This design was run with modified .lib files in place of the original ASAP7 PDK's. Gate delays, capacitances and power were changed (see the excerpt below), so these are not the results of the original ASAP7. The PDK's .lef, .gds and wire RC files are unchanged.

### config.mk
export PLATFORM = asap7
export DESIGN_NAME = bus_fabric
export DESIGN_NICKNAME = d
export VERILOG_FILES = /design/src/rtl/bus_fabric.sv
export SDC_FILE = /design/constraint.sdc
export NUM_CORES = 1
export LEC_CHECK = 0
export ABC_AREA = 1
export BUFFER_PORTS_ARGS = -buffer_cell BUFx2_ASAP7_75t_R
export CAP_MARGIN = 0
export CORE_MARGIN = 1
export CORE_UTILIZATION = 46
export CORNER = TC
export DETAILED_ROUTE_END_ITERATION = 10
export GPL_TIMING_DRIVEN = 0
export PLACE_DENSITY = 0.85
export SLEW_MARGIN = 15
export SYNTH_ARGS = -nofsm -noshare
export SYNTH_HDL_FRONTEND = slang
export SYNTH_SLANG_ARGS = --single-unit
export TC_NLDM_LIB_FILES = /design/modified/asap7sc7p5t_AO_RVT_TT_nldm_211120.lib /design/modified/asap7sc7p5t_INVBUF_RVT_TT_nldm_220122.lib /design/modified/asap7sc7p5t_OA_RVT_TT_nldm_211120.lib /design/modified/asap7sc7p5t_SIMPLE_RVT_TT_nldm_211120.lib /design/modified/asap7sc7p5t_SEQ_RVT_TT_nldm_220123.lib
### constraint.sdc
# times in ps, capacitances in fF
create_clock -name clk -period 355 [get_ports clk]
set_clock_uncertainty 20 [all_clocks]
set_input_delay 71 -clock clk [delete_from_list [all_inputs] [get_ports clk]]
set_output_delay 71 -clock clk [all_outputs]
set_load 1 [all_outputs]
### src/rtl/bus_fabric.sv
// Single-master bus interconnect: decodes the master address into NSLAVE regions,
// drives active-low chip selects, handles slave wait states and a timeout watchdog.
module bus_fabric #(
  parameter int AW      = 16,
  parameter int SAW     = 8,
  parameter int DW      = 16,
  parameter int NSLAVE  = 4,
  parameter int TIMEOUT = 16
) (
  input  logic                 clk,
  input  logic                 reset,
  input  logic                 m_req,
  input  logic [AW-1:0]        m_addr,
  input  logic [DW-1:0]        m_wdata,
  input  logic                 m_rw_,
  output logic                 m_ack,
  output logic                 m_err,
  output logic [DW-1:0]        m_rdata,
  output logic                 busy,
  output logic [7:0]           err_cnt,
  output logic [SAW-1:0]       s_addr,
  output logic [DW-1:0]        s_wdata,
  output logic                 s_rw_,
  output logic [NSLAVE-1:0]    s_cs_,
  input  logic [NSLAVE*DW-1:0] s_rdata,
  input  logic [NSLAVE-1:0]    s_ready
);

  localparam int IW = AW - SAW;
  localparam int CW = (TIMEOUT > 0) ? $clog2(TIMEOUT + 1) : 1;
  localparam logic [CW-1:0] CNT_LAST = (TIMEOUT > 0) ? CW'(TIMEOUT - 1) : '0;
  localparam logic [IW:0]   NSL      = (IW + 1)'(NSLAVE);
  localparam bit            TO_EN    = (TIMEOUT != 0);

  typedef enum logic [1:0] {IDLE, ACCESS, RESP} state_t;

  state_t          state_q, state_d;
  logic [IW-1:0]   idx_q, idx_d;
  logic [SAW-1:0]  s_addr_q, s_addr_d;
  logic [DW-1:0]   s_wdata_q, s_wdata_d;
  logic            s_rw_q, s_rw_d;
  logic [CW-1:0]   cnt_q, cnt_d;
  logic            err_pend_q, err_pend_d;
  logic [DW-1:0]   m_rdata_q, m_rdata_d;
  logic [7:0]      err_cnt_q, err_cnt_d;

  logic [DW-1:0]   sel_rdata;
  logic            sel_ready;
  logic            req_mapped;
  logic            timeout_hit;

  // Full-width index compare so unmapped regions never alias onto real slaves
  assign req_mapped  = {1'b0, m_addr[AW-1:SAW]} < NSL;
  assign timeout_hit = TO_EN && (cnt_q == CNT_LAST);

  always_comb begin
    sel_rdata = '0;
    sel_ready = 1'b0;
    for (int i = 0; i < NSLAVE; i++) begin
      if (idx_q == IW'(i)) begin
        sel_rdata = s_rdata[i*DW +: DW];
        sel_ready = s_ready[i];
      end
    end
  end

  always_ff @(posedge clk or posedge reset) begin
    if (reset) state_q <= IDLE;
    else       state_q <= state_d;
  end

  always_comb begin
    state_d = state_q;
    case (state_q)
      IDLE:    if (m_req) state_d = req_mapped ? ACCESS : RESP;
      ACCESS:  if (sel_ready || timeout_hit) state_d = RESP;
      RESP:    state_d = IDLE;
      default: state_d = IDLE;
    endcase
  end

  always_comb begin
    s_cs_ = '1;
    if (state_q == ACCESS) begin
      for (int i = 0; i < NSLAVE; i++) begin
        if (idx_q == IW'(i)) s_cs_[i] = 1'b0;
      end
    end
    m_ack = (state_q == RESP);
    m_err = (state_q == RESP) && err_pend_q;
    busy  = (state_q != IDLE);
  end

  always_comb begin
    idx_d      = idx_q;
    s_addr_d   = s_addr_q;
    s_wdata_d  = s_wdata_q;
    s_rw_d     = s_rw_q;
    cnt_d      = cnt_q;
    err_pend_d = err_pend_q;
    m_rdata_d  = m_rdata_q;
    err_cnt_d  = err_cnt_q;
    case (state_q)
      IDLE: begin
        if (m_req) begin
          idx_d      = m_addr[AW-1:SAW];
          s_addr_d   = m_addr[SAW-1:0];
          s_wdata_d  = m_wdata;
          s_rw_d     = m_rw_;
          cnt_d      = '0;
          err_pend_d = !req_mapped;
        end
      end
      ACCESS: begin
        cnt_d = cnt_q + CW'(1);
        // Ready takes priority over a coinciding timeout
        if (sel_ready) begin
          err_pend_d = 1'b0;
          if (s_rw_q) m_rdata_d = sel_rdata;
        end else if (timeout_hit) begin
          err_pend_d = 1'b1;
          if (s_rw_q) m_rdata_d = '0;
        end
      end
      RESP: begin
        cnt_d = '0;
        if (err_pend_q && (err_cnt_q != 8'hFF)) err_cnt_d = err_cnt_q + 8'd1;
      end
      default: cnt_d = '0;
    endcase
  end

  always_ff @(posedge clk or posedge reset) begin
    if (reset) begin
      idx_q      <= '0;
      s_addr_q   <= '0;
      s_wdata_q  <= '0;
      s_rw_q     <= 1'b1;
      cnt_q      <= '0;
      err_pend_q <= 1'b0;
      m_rdata_q  <= '0;
      err_cnt_q  <= '0;
    end else begin
      idx_q      <= idx_d;
      s_addr_q   <= s_addr_d;
      s_wdata_q  <= s_wdata_d;
      s_rw_q     <= s_rw_d;
      cnt_q      <= cnt_d;
      err_pend_q <= err_pend_d;
      m_rdata_q  <= m_rdata_d;
      err_cnt_q  <= err_cnt_d;
    end
  end

  assign m_rdata = m_rdata_q;
  assign err_cnt = err_cnt_q;
  assign s_addr  = s_addr_q;
  assign s_wdata = s_wdata_q;
  assign s_rw_   = s_rw_q;

endmodule

### asap7_excerpts/config.mk
# Excerpt of asap7/config.mk
# A value set with ?= is a default, which the design's own settings replace.
export DONT_USE_CELLS          = *x1p*_ASAP7* *xp*_ASAP7*
export DONT_USE_CELLS          += SDF* ICG*
export IO_PLACER_H             ?= M4
export IO_PLACER_V             ?= M5
export PLACE_DENSITY ?= 0.60
export MIN_ROUTING_LAYER       ?= M2
export MIN_CLK_ROUTING_LAYER   ?= M4
export MAX_ROUTING_LAYER       ?= M7
### asap7_excerpts/tech.lef
# Excerpt of asap7/lef/asap7_tech_1x_201209.lef
LAYER M1
  TYPE ROUTING ;
  DIRECTION VERTICAL ;
  PITCH 0.036 ;
  WIDTH 0.018 ;
END M1
LAYER M2
  TYPE ROUTING ;
  DIRECTION HORIZONTAL ;
  WIDTH 0.018 ;
  PITCH 0.045 0.036 ;
END M2
LAYER M3
  TYPE ROUTING ;
  DIRECTION VERTICAL ;
  PITCH 0.036 ;
  WIDTH 0.018 ;
END M3
LAYER M4
  TYPE ROUTING ;
  DIRECTION HORIZONTAL ;
  PITCH 0.048 ;
  WIDTH 0.024 ;
END M4
LAYER M5
  TYPE ROUTING ;
  DIRECTION VERTICAL ;
  PITCH 0.048 ;
  WIDTH 0.024 ;
END M5
LAYER M6
  TYPE ROUTING ;
  DIRECTION HORIZONTAL ;
  PITCH 0.064 ;
  WIDTH 0.032 ;
END M6
LAYER M7
  TYPE ROUTING ;
  DIRECTION VERTICAL ;
  PITCH 0.064 ;
  WIDTH 0.032 ;
  TYPE ROUTING ;
  DIRECTION VERTICAL ;
END M7
# Excerpt of asap7/lef/asap7sc7p5t_28_R_1x_220121a.lef
SITE asap7sc7p5t
  CLASS CORE ;
  SIZE 0.054 BY 0.270 ;
END asap7sc7p5t
### asap7_excerpts/setRC.tcl
# Excerpt of asap7/setRC.tcl
# kohm/um and fF/um, for estimates until the routed wires are extracted.
set_layer_rc -layer M2 -resistance 4.62311E-02 -capacitance 1.84542E-01
set_layer_rc -layer M3 -resistance 3.63251E-02 -capacitance 1.53955E-01
set_layer_rc -layer M4 -resistance 2.03083E-02 -capacitance 1.89434E-01
set_layer_rc -layer M5 -resistance 1.93005E-02 -capacitance 1.71593E-01
set_layer_rc -layer M6 -resistance 1.18619E-02 -capacitance 1.76146E-01
set_layer_rc -layer M7 -resistance 1.25311E-02 -capacitance 1.47030E-01
set_wire_rc -signal -resistance 3.23151E-02 -capacitance 1.73323E-01
set_wire_rc -clock -resistance 5.13971E-02 -capacitance 1.44549E-01
### asap7_excerpts/modified/cells.lib
/* modified .lib: these are not the original PDK's values */
/* An excerpt, not the whole library; the values are the modified ones that the flow read. It holds,
   for a selection of cell families, the type with the most instances after synthesis. It also
   covers part of the worst setup path after layout. Some of that path's arcs have their delay
   table, with only the index points near the path's slews and loads. Further tables are examples,
   with their first few index points only. All files have the units and conditions of the first.
   Other cells, attributes and tables are omitted. */
/* /design/modified/asap7sc7p5t_AO_RVT_TT_nldm_211120.lib (modified) */
library (asap7sc7p5t_AO_RVT_TT_nldm_211120) {
  delay_model : table_lookup;
  capacitive_load_unit (1,ff);
  leakage_power_unit : "1pW";
  time_unit : "1ps";
  voltage_unit : "1V";
  input_threshold_pct_fall : 50;
  input_threshold_pct_rise : 50;
  nom_voltage : 0.7;
  output_threshold_pct_fall : 50;
  output_threshold_pct_rise : 50;
  slew_lower_threshold_pct_fall : 10;
  slew_lower_threshold_pct_rise : 10;
  slew_upper_threshold_pct_fall : 90;
  slew_upper_threshold_pct_rise : 90;
  lu_table_template (delay_template_7x7_x1) {
    variable_1 : input_net_transition;
    variable_2 : total_output_net_capacitance;
  }
  power_lut_template (power_template_7x7_x1) {
    variable_1 : input_transition_time;
    variable_2 : total_output_net_capacitance;
  }
  cell (AO21x1_ASAP7_75t_R) {
    area : 0.08748;
    leakage_power () {
      value : 46.1065;
    }
    pin (Y) {
      direction : output;
      function : "(A1 * A2) + (B)";
      timing () {
        related_pin : "A1";
        timing_sense : positive_unate;
        timing_type : combinational;
        cell_rise (delay_template_7x7_x1) {
          index_1 ("5, 10");
          index_2 ("0.72, 1.44");
          values ( \
            "8.91911, 10.6697", \
            "9.51175, 11.2615" \
          );
        }
      }
      internal_power () {
        related_pin : "B";
        when : "(!A1 * !A2)";
        rise_power (power_template_7x7_x1) {
          index_1 ("5, 10, 20");
          index_2 ("0.72, 1.44, 2.88");
          values ( \
            "0.19709, 0.204996, 0.211468", \
            "0.188978, 0.196437, 0.203147", \
            "0.18103, 0.187316, 0.195784" \
          );
        }
      }
    }
    pin (A1) {
      direction : input;
      capacitance : 0.67279;
    }
    pin (A2) {
      direction : input;
      capacitance : 0.689724;
    }
    pin (B) {
      direction : input;
      capacitance : 0.690592;
    }
  }
}
/* /design/modified/asap7sc7p5t_INVBUF_RVT_TT_nldm_220122.lib (modified) */
library (asap7sc7p5t_INVBUF_RVT_TT_nldm_211120) {
  lu_table_template (delay_template_7x7_x1) {
    variable_1 : input_net_transition;
    variable_2 : total_output_net_capacitance;
  }
  cell (BUFx2_ASAP7_75t_R) {
    area : 0.0729;
    leakage_power () {
      value : 54.5704;
    }
    pin (Y) {
      direction : output;
      function : "A";
      timing () {
        related_pin : "A";
        timing_sense : positive_unate;
        timing_type : combinational;
        cell_rise (delay_template_7x7_x1) {
          index_1 ("10, 20, 40");
          index_2 ("11.52, 23.04");
          values ( \
            "31.5118, 49.5474", \
            "34.0015, 52.0744", \
            "38.4548, 56.4812" \
          );
        }
        cell_fall (delay_template_7x7_x1) {
          index_1 ("5, 10, 20, 40");
          index_2 ("1.44, 2.88, 5.76");
          values ( \
            "14.5905, 16.999, 21.1566", \
            "15.9219, 18.3475, 22.5056", \
            "18.8291, 21.1871, 25.2922", \
            "23.9143, 26.4031, 30.5775" \
          );
        }
      }
    }
    pin (A) {
      direction : input;
      capacitance : 0.673192;
    }
  }
  cell (INVx1_ASAP7_75t_R) {
    area : 0.04374;
    leakage_power () {
      value : 24.0446;
    }
    pin (Y) {
      direction : output;
      function : "!A";
    }
    pin (A) {
      direction : input;
      capacitance : 0.855501;
    }
  }
  cell (INVx2_ASAP7_75t_R) {
    area : 0.05832;
    pin (Y) {
      direction : output;
      function : "!A";
      timing () {
        related_pin : "A";
        timing_sense : negative_unate;
        timing_type : combinational;
        cell_rise (delay_template_7x7_x1) {
          index_1 ("40, 80");
          index_2 ("1.44, 2.88, 5.76");
          values ( \
            "13.0846, 17.6735, 24.4739", \
            "17.6219, 23.9735, 33.5283" \
          );
        }
      }
    }
    pin (A) {
      direction : input;
      capacitance : 1.64608;
    }
  }
}
/* /design/modified/asap7sc7p5t_OA_RVT_TT_nldm_211120.lib (modified) */
library (asap7sc7p5t_OA_RVT_TT_nldm_211120) {
  lu_table_template (delay_template_7x7_x1) {
    variable_1 : input_net_transition;
    variable_2 : total_output_net_capacitance;
  }
  cell (OAI21x1_ASAP7_75t_R) {
    area : 0.11664;
    leakage_power () {
      value : 95.2578;
    }
    pin (Y) {
      direction : output;
      function : "(!A1 * !A2) + (!B)";
      timing () {
        related_pin : "A1";
        timing_sense : negative_unate;
        timing_type : combinational;
        cell_rise (delay_template_7x7_x1) {
          index_1 ("5, 10, 20");
          index_2 ("0.72, 1.44, 2.88");
          values ( \
            "7.7487, 9.88605, 14.1279", \
            "8.88645, 11.0452, 15.3139", \
            "11.2464, 13.5173, 17.8007" \
          );
        }
      }
    }
    pin (A1) {
      direction : input;
      capacitance : 1.3905;
    }
    pin (A2) {
      direction : input;
      capacitance : 1.19062;
    }
    pin (B) {
      direction : input;
      capacitance : 1.56336;
    }
  }
}
/* /design/modified/asap7sc7p5t_SIMPLE_RVT_TT_nldm_211120.lib (modified) */
library (asap7sc7p5t_SIMPLE_RVT_TT_nldm_211120) {
  lu_table_template (delay_template_7x7_x1) {
    variable_1 : input_net_transition;
    variable_2 : total_output_net_capacitance;
  }
  power_lut_template (power_template_7x7_x1) {
    variable_1 : input_transition_time;
    variable_2 : total_output_net_capacitance;
  }
  cell (AND3x1_ASAP7_75t_R) {
    area : 0.08748;
    leakage_power () {
      value : 56.4256;
    }
    pin (Y) {
      direction : output;
      function : "(A * B * C)";
      timing () {
        related_pin : "B";
        timing_sense : positive_unate;
        timing_type : combinational;
        cell_rise (delay_template_7x7_x1) {
          index_1 ("5, 10");
          index_2 ("0.72, 1.44");
          values ( \
            "12.8561, 14.9554", \
            "13.4961, 15.59" \
          );
        }
      }
    }
    pin (A) {
      direction : input;
      capacitance : 0.678218;
    }
    pin (B) {
      direction : input;
      capacitance : 0.635967;
    }
    pin (C) {
      direction : input;
      capacitance : 0.635133;
    }
  }
  cell (NAND2x1_ASAP7_75t_R) {
    area : 0.08748;
    leakage_power () {
      value : 41.056;
    }
    pin (Y) {
      direction : output;
      function : "(!A) + (!B)";
      timing () {
        related_pin : "B";
        timing_sense : negative_unate;
        timing_type : combinational;
        cell_fall (delay_template_7x7_x1) {
          index_1 ("20, 40, 80");
          index_2 ("0.72, 1.44, 2.88");
          values ( \
            "9.60285, 12.3223, 16.681", \
            "12.1295, 15.8852, 21.7771", \
            "15.0222, 20.1046, 28.2192" \
          );
        }
      }
    }
    pin (A) {
      direction : input;
      capacitance : 1.33675;
    }
    pin (B) {
      direction : input;
      capacitance : 1.33695;
    }
  }
  cell (NOR2x1_ASAP7_75t_R) {
    area : 0.08748;
    leakage_power () {
      value : 45.1345;
    }
    pin (Y) {
      direction : output;
      function : "(!A * !B)";
      timing () {
        related_pin : "A";
        timing_sense : negative_unate;
        timing_type : combinational;
        cell_rise (delay_template_7x7_x1) {
          index_1 ("5, 10, 20");
          index_2 ("0.72, 1.44, 2.88");
          values ( \
            "5.50771, 7.17269, 10.4527", \
            "6.40001, 8.07812, 11.3752", \
            "7.81672, 9.68403, 12.9988" \
          );
        }
      }
      internal_power () {
        related_pin : "B";
        rise_power (power_template_7x7_x1) {
          index_1 ("5, 10, 20");
          index_2 ("0.72, 1.44, 2.88");
          values ( \
            "0.312471, 0.318595, 0.322995", \
            "0.302565, 0.311987, 0.314601", \
            "0.295762, 0.300784, 0.306362" \
          );
        }
      }
    }
    pin (A) {
      direction : input;
      capacitance : 1.13154;
    }
    pin (B) {
      direction : input;
      capacitance : 1.14941;
    }
  }
  cell (OR3x1_ASAP7_75t_R) {
    area : 0.08748;
    leakage_power () {
      value : 49.3933;
    }
    pin (Y) {
      direction : output;
      function : "(A) + (B) + (C)";
      timing () {
        related_pin : "A";
        timing_sense : positive_unate;
        timing_type : combinational;
        cell_rise (delay_template_7x7_x1) {
          index_1 ("5, 10, 20");
          index_2 ("0.72, 1.44");
          values ( \
            "6.7854, 8.34615", \
            "7.64, 9.1978", \
            "9.10625, 10.6678" \
          );
        }
      }
    }
    pin (A) {
      direction : input;
      capacitance : 0.822198;
    }
    pin (B) {
      direction : input;
      capacitance : 0.768756;
    }
    pin (C) {
      direction : input;
      capacitance : 0.769154;
    }
  }
  cell (TIEHIx1_ASAP7_75t_R) {
    area : 0.04374;
    leakage_power () {
      value : 0.596246;
    }
    pin (H) {
      direction : output;
      function : "1";
    }
  }
  cell (XOR2x2_ASAP7_75t_R) {
    area : 0.16038;
    leakage_power () {
      value : 102.897;
    }
    pin (Y) {
      direction : output;
      function : "(A * !B) + (!A * B)";
      timing () {
        related_pin : "A";
        timing_sense : positive_unate;
        timing_type : combinational;
        when : "!B";
        cell_rise (delay_template_7x7_x1) {
          index_1 ("5, 10");
          index_2 ("1.44, 2.88");
          values ( \
            "15.4542, 18.0752", \
            "16.2635, 18.8827" \
          );
        }
      }
    }
    pin (A) {
      direction : input;
      capacitance : 1.15105;
    }
    pin (B) {
      direction : input;
      capacitance : 1.21504;
    }
  }
}
/* /design/modified/asap7sc7p5t_SEQ_RVT_TT_nldm_220123.lib (modified) */
library (asap7sc7p5t_SEQ_RVT_TT_nldm_220123) {
  lu_table_template (delay_template_7x7) {
    variable_1 : input_net_transition;
    variable_2 : total_output_net_capacitance;
  }
  power_lut_template (passive_power_template_7x1) {
    variable_1 : input_transition_time;
  }
  cell (DFFASRHQNx1_ASAP7_75t_R) {
    area : 0.37908;
    leakage_power () {
      value : 115.422;
    }
    pin (QN) {
      direction : output;
      function : "IQN";
      timing () {
        related_pin : "CLK";
        timing_sense : non_unate;
        timing_type : rising_edge;
        cell_fall (delay_template_7x7) {
          index_1 ("10, 20, 40");
          index_2 ("2.88, 5.76");
          values ( \
            "49.6407, 59.3096", \
            "52.0605, 61.7311", \
            "56.1412, 65.8148" \
          );
        }
      }
    }
    pin (CLK) {
      direction : input;
      capacitance : 0.638801;
      internal_power () {
        when : "(!D * !RESETN * !SETN * !QN)";
        rise_power (passive_power_template_7x1) {
          index_1 ("5, 10, 20");
          values ( \
            "0.416542, 0.412008, 0.404396" \
          );
        }
      }
    }
    pin (D) {
      direction : input;
      capacitance : 0.775117;
    }
    pin (RESETN) {
      direction : input;
      capacitance : 1.02091;
    }
    pin (SETN) {
      direction : input;
      capacitance : 1.48964;
    }
    ff (IQN,IQNN) {
      clear : "!SETN";
      clocked_on : "CLK";
      next_state : "!D";
      preset : "!RESETN";
    }
  }
}
(results with the modified .lib)
# After elaboration in Yosys (flattened, before gate mapping)
# Index checks and enable logic that the tools add are counted.
# word_totals
regBits,65
inputBits,104
# op_classes
addsub,2
order_cmp,1
eq_ne,12
muxes,27
reduce_logical,14
# op_table
operator,count
$mux 16,8
$eq 8x2->1 const B,2
$mux 1,11
$pmux 5 s2,1
$add 8x1->8 const B,1
$eq 8x1->1 const B,1
$logic_not 8->1,1
$lt 8x3->1 const B,1
$ne 2x2->1 const B,4
$ne 8x8->1 const B,1
$mux 2,3
$reduce_and 2->1,3
$reduce_bool 2->1,3
$add 5x1->5 const B,1
$eq 5x4->1 const B,1
$mux 5,1
$mux 4,1
$pmux 2 s2,1
$reduce_and 4->1,1
$ne 3x3->1 const B,1
$reduce_and 3->1,1
$eq 2x1->1 const B,1
$eq 2x2->1 const B,1
$logic_and 1x1->1,2
other kinds (4),4

# Depth between registers and ports, before layout
# logic_depth
depth_word,8
ltp_mapped,11
mapped_depth_nobuf,9

# Worst setup path before layout
# OpenSTA, ideal clock, no wires.
# synth_path
path_type,flip-flop to output port
startpoint,reg idx_q[1]
endpoint,out s_cs_[2]
t_arrival_ps,165.1
required_ps,264.0
setup_slack_ps,98.9
path_stages_with_launch,7
n_path_buf,2
cell_sequence,DFFASRHQNx1 INVx2 AND2x2 AND3x1 BUFx3 BUFx2 NAND2x1
# synth_via
elab_chain_cells,3
# synth_rtl
item,line_no,source
start: declaration,38,"logic [IW-1:0] idx_q, idx_d;"
start signal: assignment,144,idx_q <= idx_d;
$eq 8x2->1,86,if (idx_q == IW'(i)) s_cs_[i] = 1'b0;
$mux 1,86,
$mux 4,84,if (state_q == ACCESS) begin
end: declaration,24,"output logic [NSLAVE-1:0] s_cs_,"
# No other way between the ends.

# Final worst setup path
# Same ends and word-level chain as after synthesis.

# Use of the excerpt's cells after synthesis
# synth_cells_by_type
lib_cell,count,total_area_um2
INVx1,68,2.974
DFFASRHQNx1,65,24.640
NOR2x1,61,5.336
AO21x1,60,5.249
AND3x1,33,2.887
NAND2x1,17,1.487
BUFx2,16,1.166
OR3x1,6,0.525
XOR2x2,5,0.802
OAI21x1,2,0.233
INVx2,1,0.058
TIEHIx1,1,0.044
types not in the excerpt (18),84,10.089
all cells,419,55.491

# Slew, load and delay along the final worst setup path
# With extracted wires. A load is pins plus wire; the timer also models wire resistance, so a delay can differ from the table's value at that load.
# layout_path_start
path_type,flip-flop to output port
launch_clk_at_ps,50.5
# layout_arcs
lib_cell,pins,edges,wire_delay_in_ps,input_slew_ps,load_cap_fF,arc_delay_ps,t_out_ps
DFFASRHQNx1,CLK->QN,rise->fall,0.0,22.2,5.52,61.1,111.6
INVx2,A->Y,fall->rise,0.4,41.0,2.47,16.4,128.5
AND2x2,A->Y,rise->rise,0.1,19.0,1.56,13.0,141.6
AND3x1,B->Y,rise->rise,0.1,6.9,0.81,13.4,155.0
BUFx3,A->Y,rise->rise,0.0,7.8,10.12,21.9,177.0
BUFx2,A->Y,rise->rise,0.4,28.6,13.76,38.1,215.5
NAND2x1,B->Y,rise->fall,2.6,54.4,0.78,13.5,231.6
BUFx2,A->Y,fall->fall,0.1,16.0,1.43,17.6,249.3
# layout_capture
t_arrival_ps,249.5
required_ps,264.0
setup_slack_ps,14.5

(results with the modified .lib)
==> results.sh <==
export IMPL_synth_comb_area_leader="simple AND/OR/NAND/NOR gates"
export IMPL_multi_input_area_sq_um=25.5
export IMPL_m2_usage=0.196
export IMPL_die_area_sq_um=169
export IMPL_ctsHoldBuffers=0
export IMPL_finalCritPeriodShare=0.959
export IMPL_setup_tns_ps=0
export IMPL_min_period_ps=340
export IMPL_nets=757
export IMPL_p_sw_w=0.000237
export IMPL_postCtsSetupRepairBufs=0
export IMPL_first_global_vias=4414
export IMPL_ff_latch_area_sq_um=24.6
export IMPL_die_y_um=13.0
export IMPL_p_seq_frac=0.420
export IMPL_path_buf_inv=4
export IMPL_finalNonFillerCells=738
export IMPL_synthAdderAreaFrac=0
export IMPL_cts_buffers=9
export IMPL_drt_iter0_markers=66
export IMPL_rsz0062_at_grt="false"
export IMPL_p_comb_frac=0.326
export IMPL_outcome="complete, no violations"
export IMPL_cts_root_buf="BUFx4"
export IMPL_setup_worst_path_class="reg -> out"
export IMPL_wl_m3_um=580
export IMPL_worstSkewPairLatency_ps=51
export IMPL_grt_max_degree=66
export IMPL_p_int_w=0.000547
export IMPL_worstSetupEndpointType="output port"
export IMPL_io_buffer_count=159
export IMPL_path_cells="INVx2 > AND2x2 > AND3x1 > BUFx3 > BUFx2 > NAND2x1 > BUFx2"
export IMPL_n_antenna_cell=0
export IMPL_wl_m4_um=202
export IMPL_cts_path_max_buffers=2
export IMPL_synth_compound_area_frac=0.212
export IMPL_syn_to_final_growth_pct=32.8
export IMPL_cpMostUsedCell="BUFx2"
export IMPL_drc=0
export IMPL_vias_per_cell=6.09
export IMPL_arrival_ps=250
export IMPL_cp_start_kind="flip-flop"
export IMPL_drt_total_wl_um=1290
export IMPL_cts_repair_resized=0
export IMPL_synth_simple_gate_area_frac=0.234
export IMPL_power_total_w=0.000783
export IMPL_cts_tree="done"
export IMPL_synth_cells=419
export IMPL_power_density_nw_per_um2=10600
export IMPL_grtUsagem3=0.185
export IMPL_drive_above_1_share=0.356
export IMPL_syn_avg_cell_area_sq_um=0.132
export IMPL_timing_worst_slew_pin_value_ps=231
export IMPL_drv_slew=0
export IMPL_grtUsagem4=0.0483
export IMPL_max_freq_mhz=2940
export IMPL_overflow=0
export IMPL_utilization=0.626
export IMPL_hold_path_class="in -> reg"
export IMPL_dp_cells=722
export IMPL_synth_cell_types=30
export IMPL_ant_nets=0
export IMPL_drv_cap=0
export IMPL_fp_dieW_um=13.0
export IMPL_dp_hpwl_um=1060
export IMPL_gp_routability_congestion=0.600
export IMPL_initial_core_util=0.471
export IMPL_grt_pass1_wl_um=2060
export IMPL_hold_viol=0
export IMPL_synth_seq_area_share=0.444
export IMPL_cts_max_level=3
export IMPL_ios=160
export IMPL_dr_pass1_iters=2
export IMPL_std_cell_rows=40
export IMPL_setup_violations=0
export IMPL_cp_top_family="buffers and inverters"
export IMPL_total_leakage_power_nw=24.0
export IMPL_grt_busiest_layer="M2"
export IMPL_synth_area_sq_um=55.5
export IMPL_cp_slowest_stage_delay_ps=61
export IMPL_synth_xor_area_frac=0.0145
export IMPL_required_ps=264
export IMPL_swShare=0.302
export IMPL_fin_hold_ws_ps=9.39
export IMPL_synth_seq_cells=65
export IMPL_num_vias=4498
export IMPL_crit_slowest_cell="DFFASRHQNx1"
export IMPL_clkSinkCount=65
export IMPL_yosysWarnings=1
export IMPL_path_clk_slew_ps=23
export IMPL_p_clk_frac=0.253
export IMPL_nFillCells=611
export IMPL_crit_path_max_fanout=10
export IMPL_grt_total_usage=0.0944
export IMPL_core_sq_um=118
export IMPL_wl_m2_um=434
export IMPL_wl_per_cell_um=1.75
export IMPL_vdd_drop_max_v=0.00848
export IMPL_slew_headroom=0.277
kinds of logic after synthesis:
family                    count (synthesis)
DFF                                      65
and+or+nand+nor                         142
buffers and inverters                    92
AOI/OAI and AO/OA                       114
other                                     1
xor gates and xnor gates                  5
metrics by stage:
stage               cell area (sq um)  setup slack [ps]
floorplan                        58.3              98.9
global placement                 72.2              72.6
detailed placement               72.2              71.4
CTS                              73.7              14.2
global route                     73.7              5.48
finish                           73.7              14.5
placed cells by master, fill, tap and decap left out, drive strengths merged, types with 2 or more instances in the layout:
cell type	n
XOR2	5
AND3	34
AND2	15
AO21	70
BUF	191
OR3	6
NOR2	61
OAI21	2
DFFASRHQN	65
NOR3	2
OR4	4
INV	76
TIEHI	65
AOI21	32
NAND2	17
AOI211	4
AO32	3
flip-flops by register name, indices dropped and copies added, names as in the netlist, 2 cells and up:
name     cells
cnt_q        5
err_cnt      8
idx_q        8
m_rdata     16
s_addr       8
s_wdata     16
state_q      2
Yosys cell counts, drive strengths merged:
master	instances	share of area
AND2	15	0.028
AND3	34	0.054
AND4	1	0.0018
AO21	70	0.11
AO31	1	0.0042
AO32	3	0.0063
AOI21	32	0.067
AOI211	4	0.013
AOI22	1	0.0026
BUF	23	0.040
DFFASRHQN	65	0.44
INV	69	0.055
NAND2	17	0.027
NAND3	1	0.0029
NOR2	61	0.096
NOR3	2	0.0058
OA21	1	0.0018
OAI21	2	0.0042
OR2	1	0.0016
OR3	6	0.0095
OR4	4	0.0074
TIEHI	1	0.00079
XOR2	5	0.014
worst paths after layout:
| path | start | to | slack [ps] | depth (start not counted) |
|---|---|---|---|---|
| max | idx_q[1] | s_cs_[2] | 15 | 7 |
| min | m_wdata[4] | s_wdata[4] | 9 | 2 |
| max reg2reg | idx_q[1] | m_rdata[10] | 112 | 11 |
| min reg2reg | err_cnt[4] | err_cnt[4] | 21 | 1 |
| max in group asynchronous | reset | s_rw_ | 184 | 2 |
| min in group asynchronous | reset | err_cnt[1] | 56 | 2 |
power groups by stage:
stage          Combinational [W]  Sequential, W  Clock (W)
4_1_cts                 0.000257       0.000329   0.000201
5_1_grt                 0.000266       0.000331   0.000208
6_report                0.000256       0.000329   0.000198
3_3_place_gp            0.000253       0.000336          0
2_1_floorplan           0.000170       0.000334          0
3_5_place_dp            0.000256       0.000336          0
final cells by class:
class,instances,share of cell area
well taps,80,0.0316
clock inverters,7,0.00752
clock buffers,9,0.0125
repair buffers,159,0.157
flip-flops and latches,65,0.334
inverters,69,0.0415
plain buffers,23,0.0305
multi-input cells,261,0.346
tie cells,65,0.0386
per-layer routing:
metal  up-vias  part of all wire
M4          76              0.16
M5           0             0.057
M3         358              0.45
M2        2315              0.34
M1        1749                 -
M6           0                 0
M7           -                 0
worst register-to-register path, delay by kind of cell, from the launching register on:
family | cells | stage delay (ps)
buffers and inverters | 3 | 56
AOI/OAI and AO/OA | 2 | 23
and+or+nand+nor | 6 | 72
DFF | 1 | 61
Power figures use the tool's default switching activity.
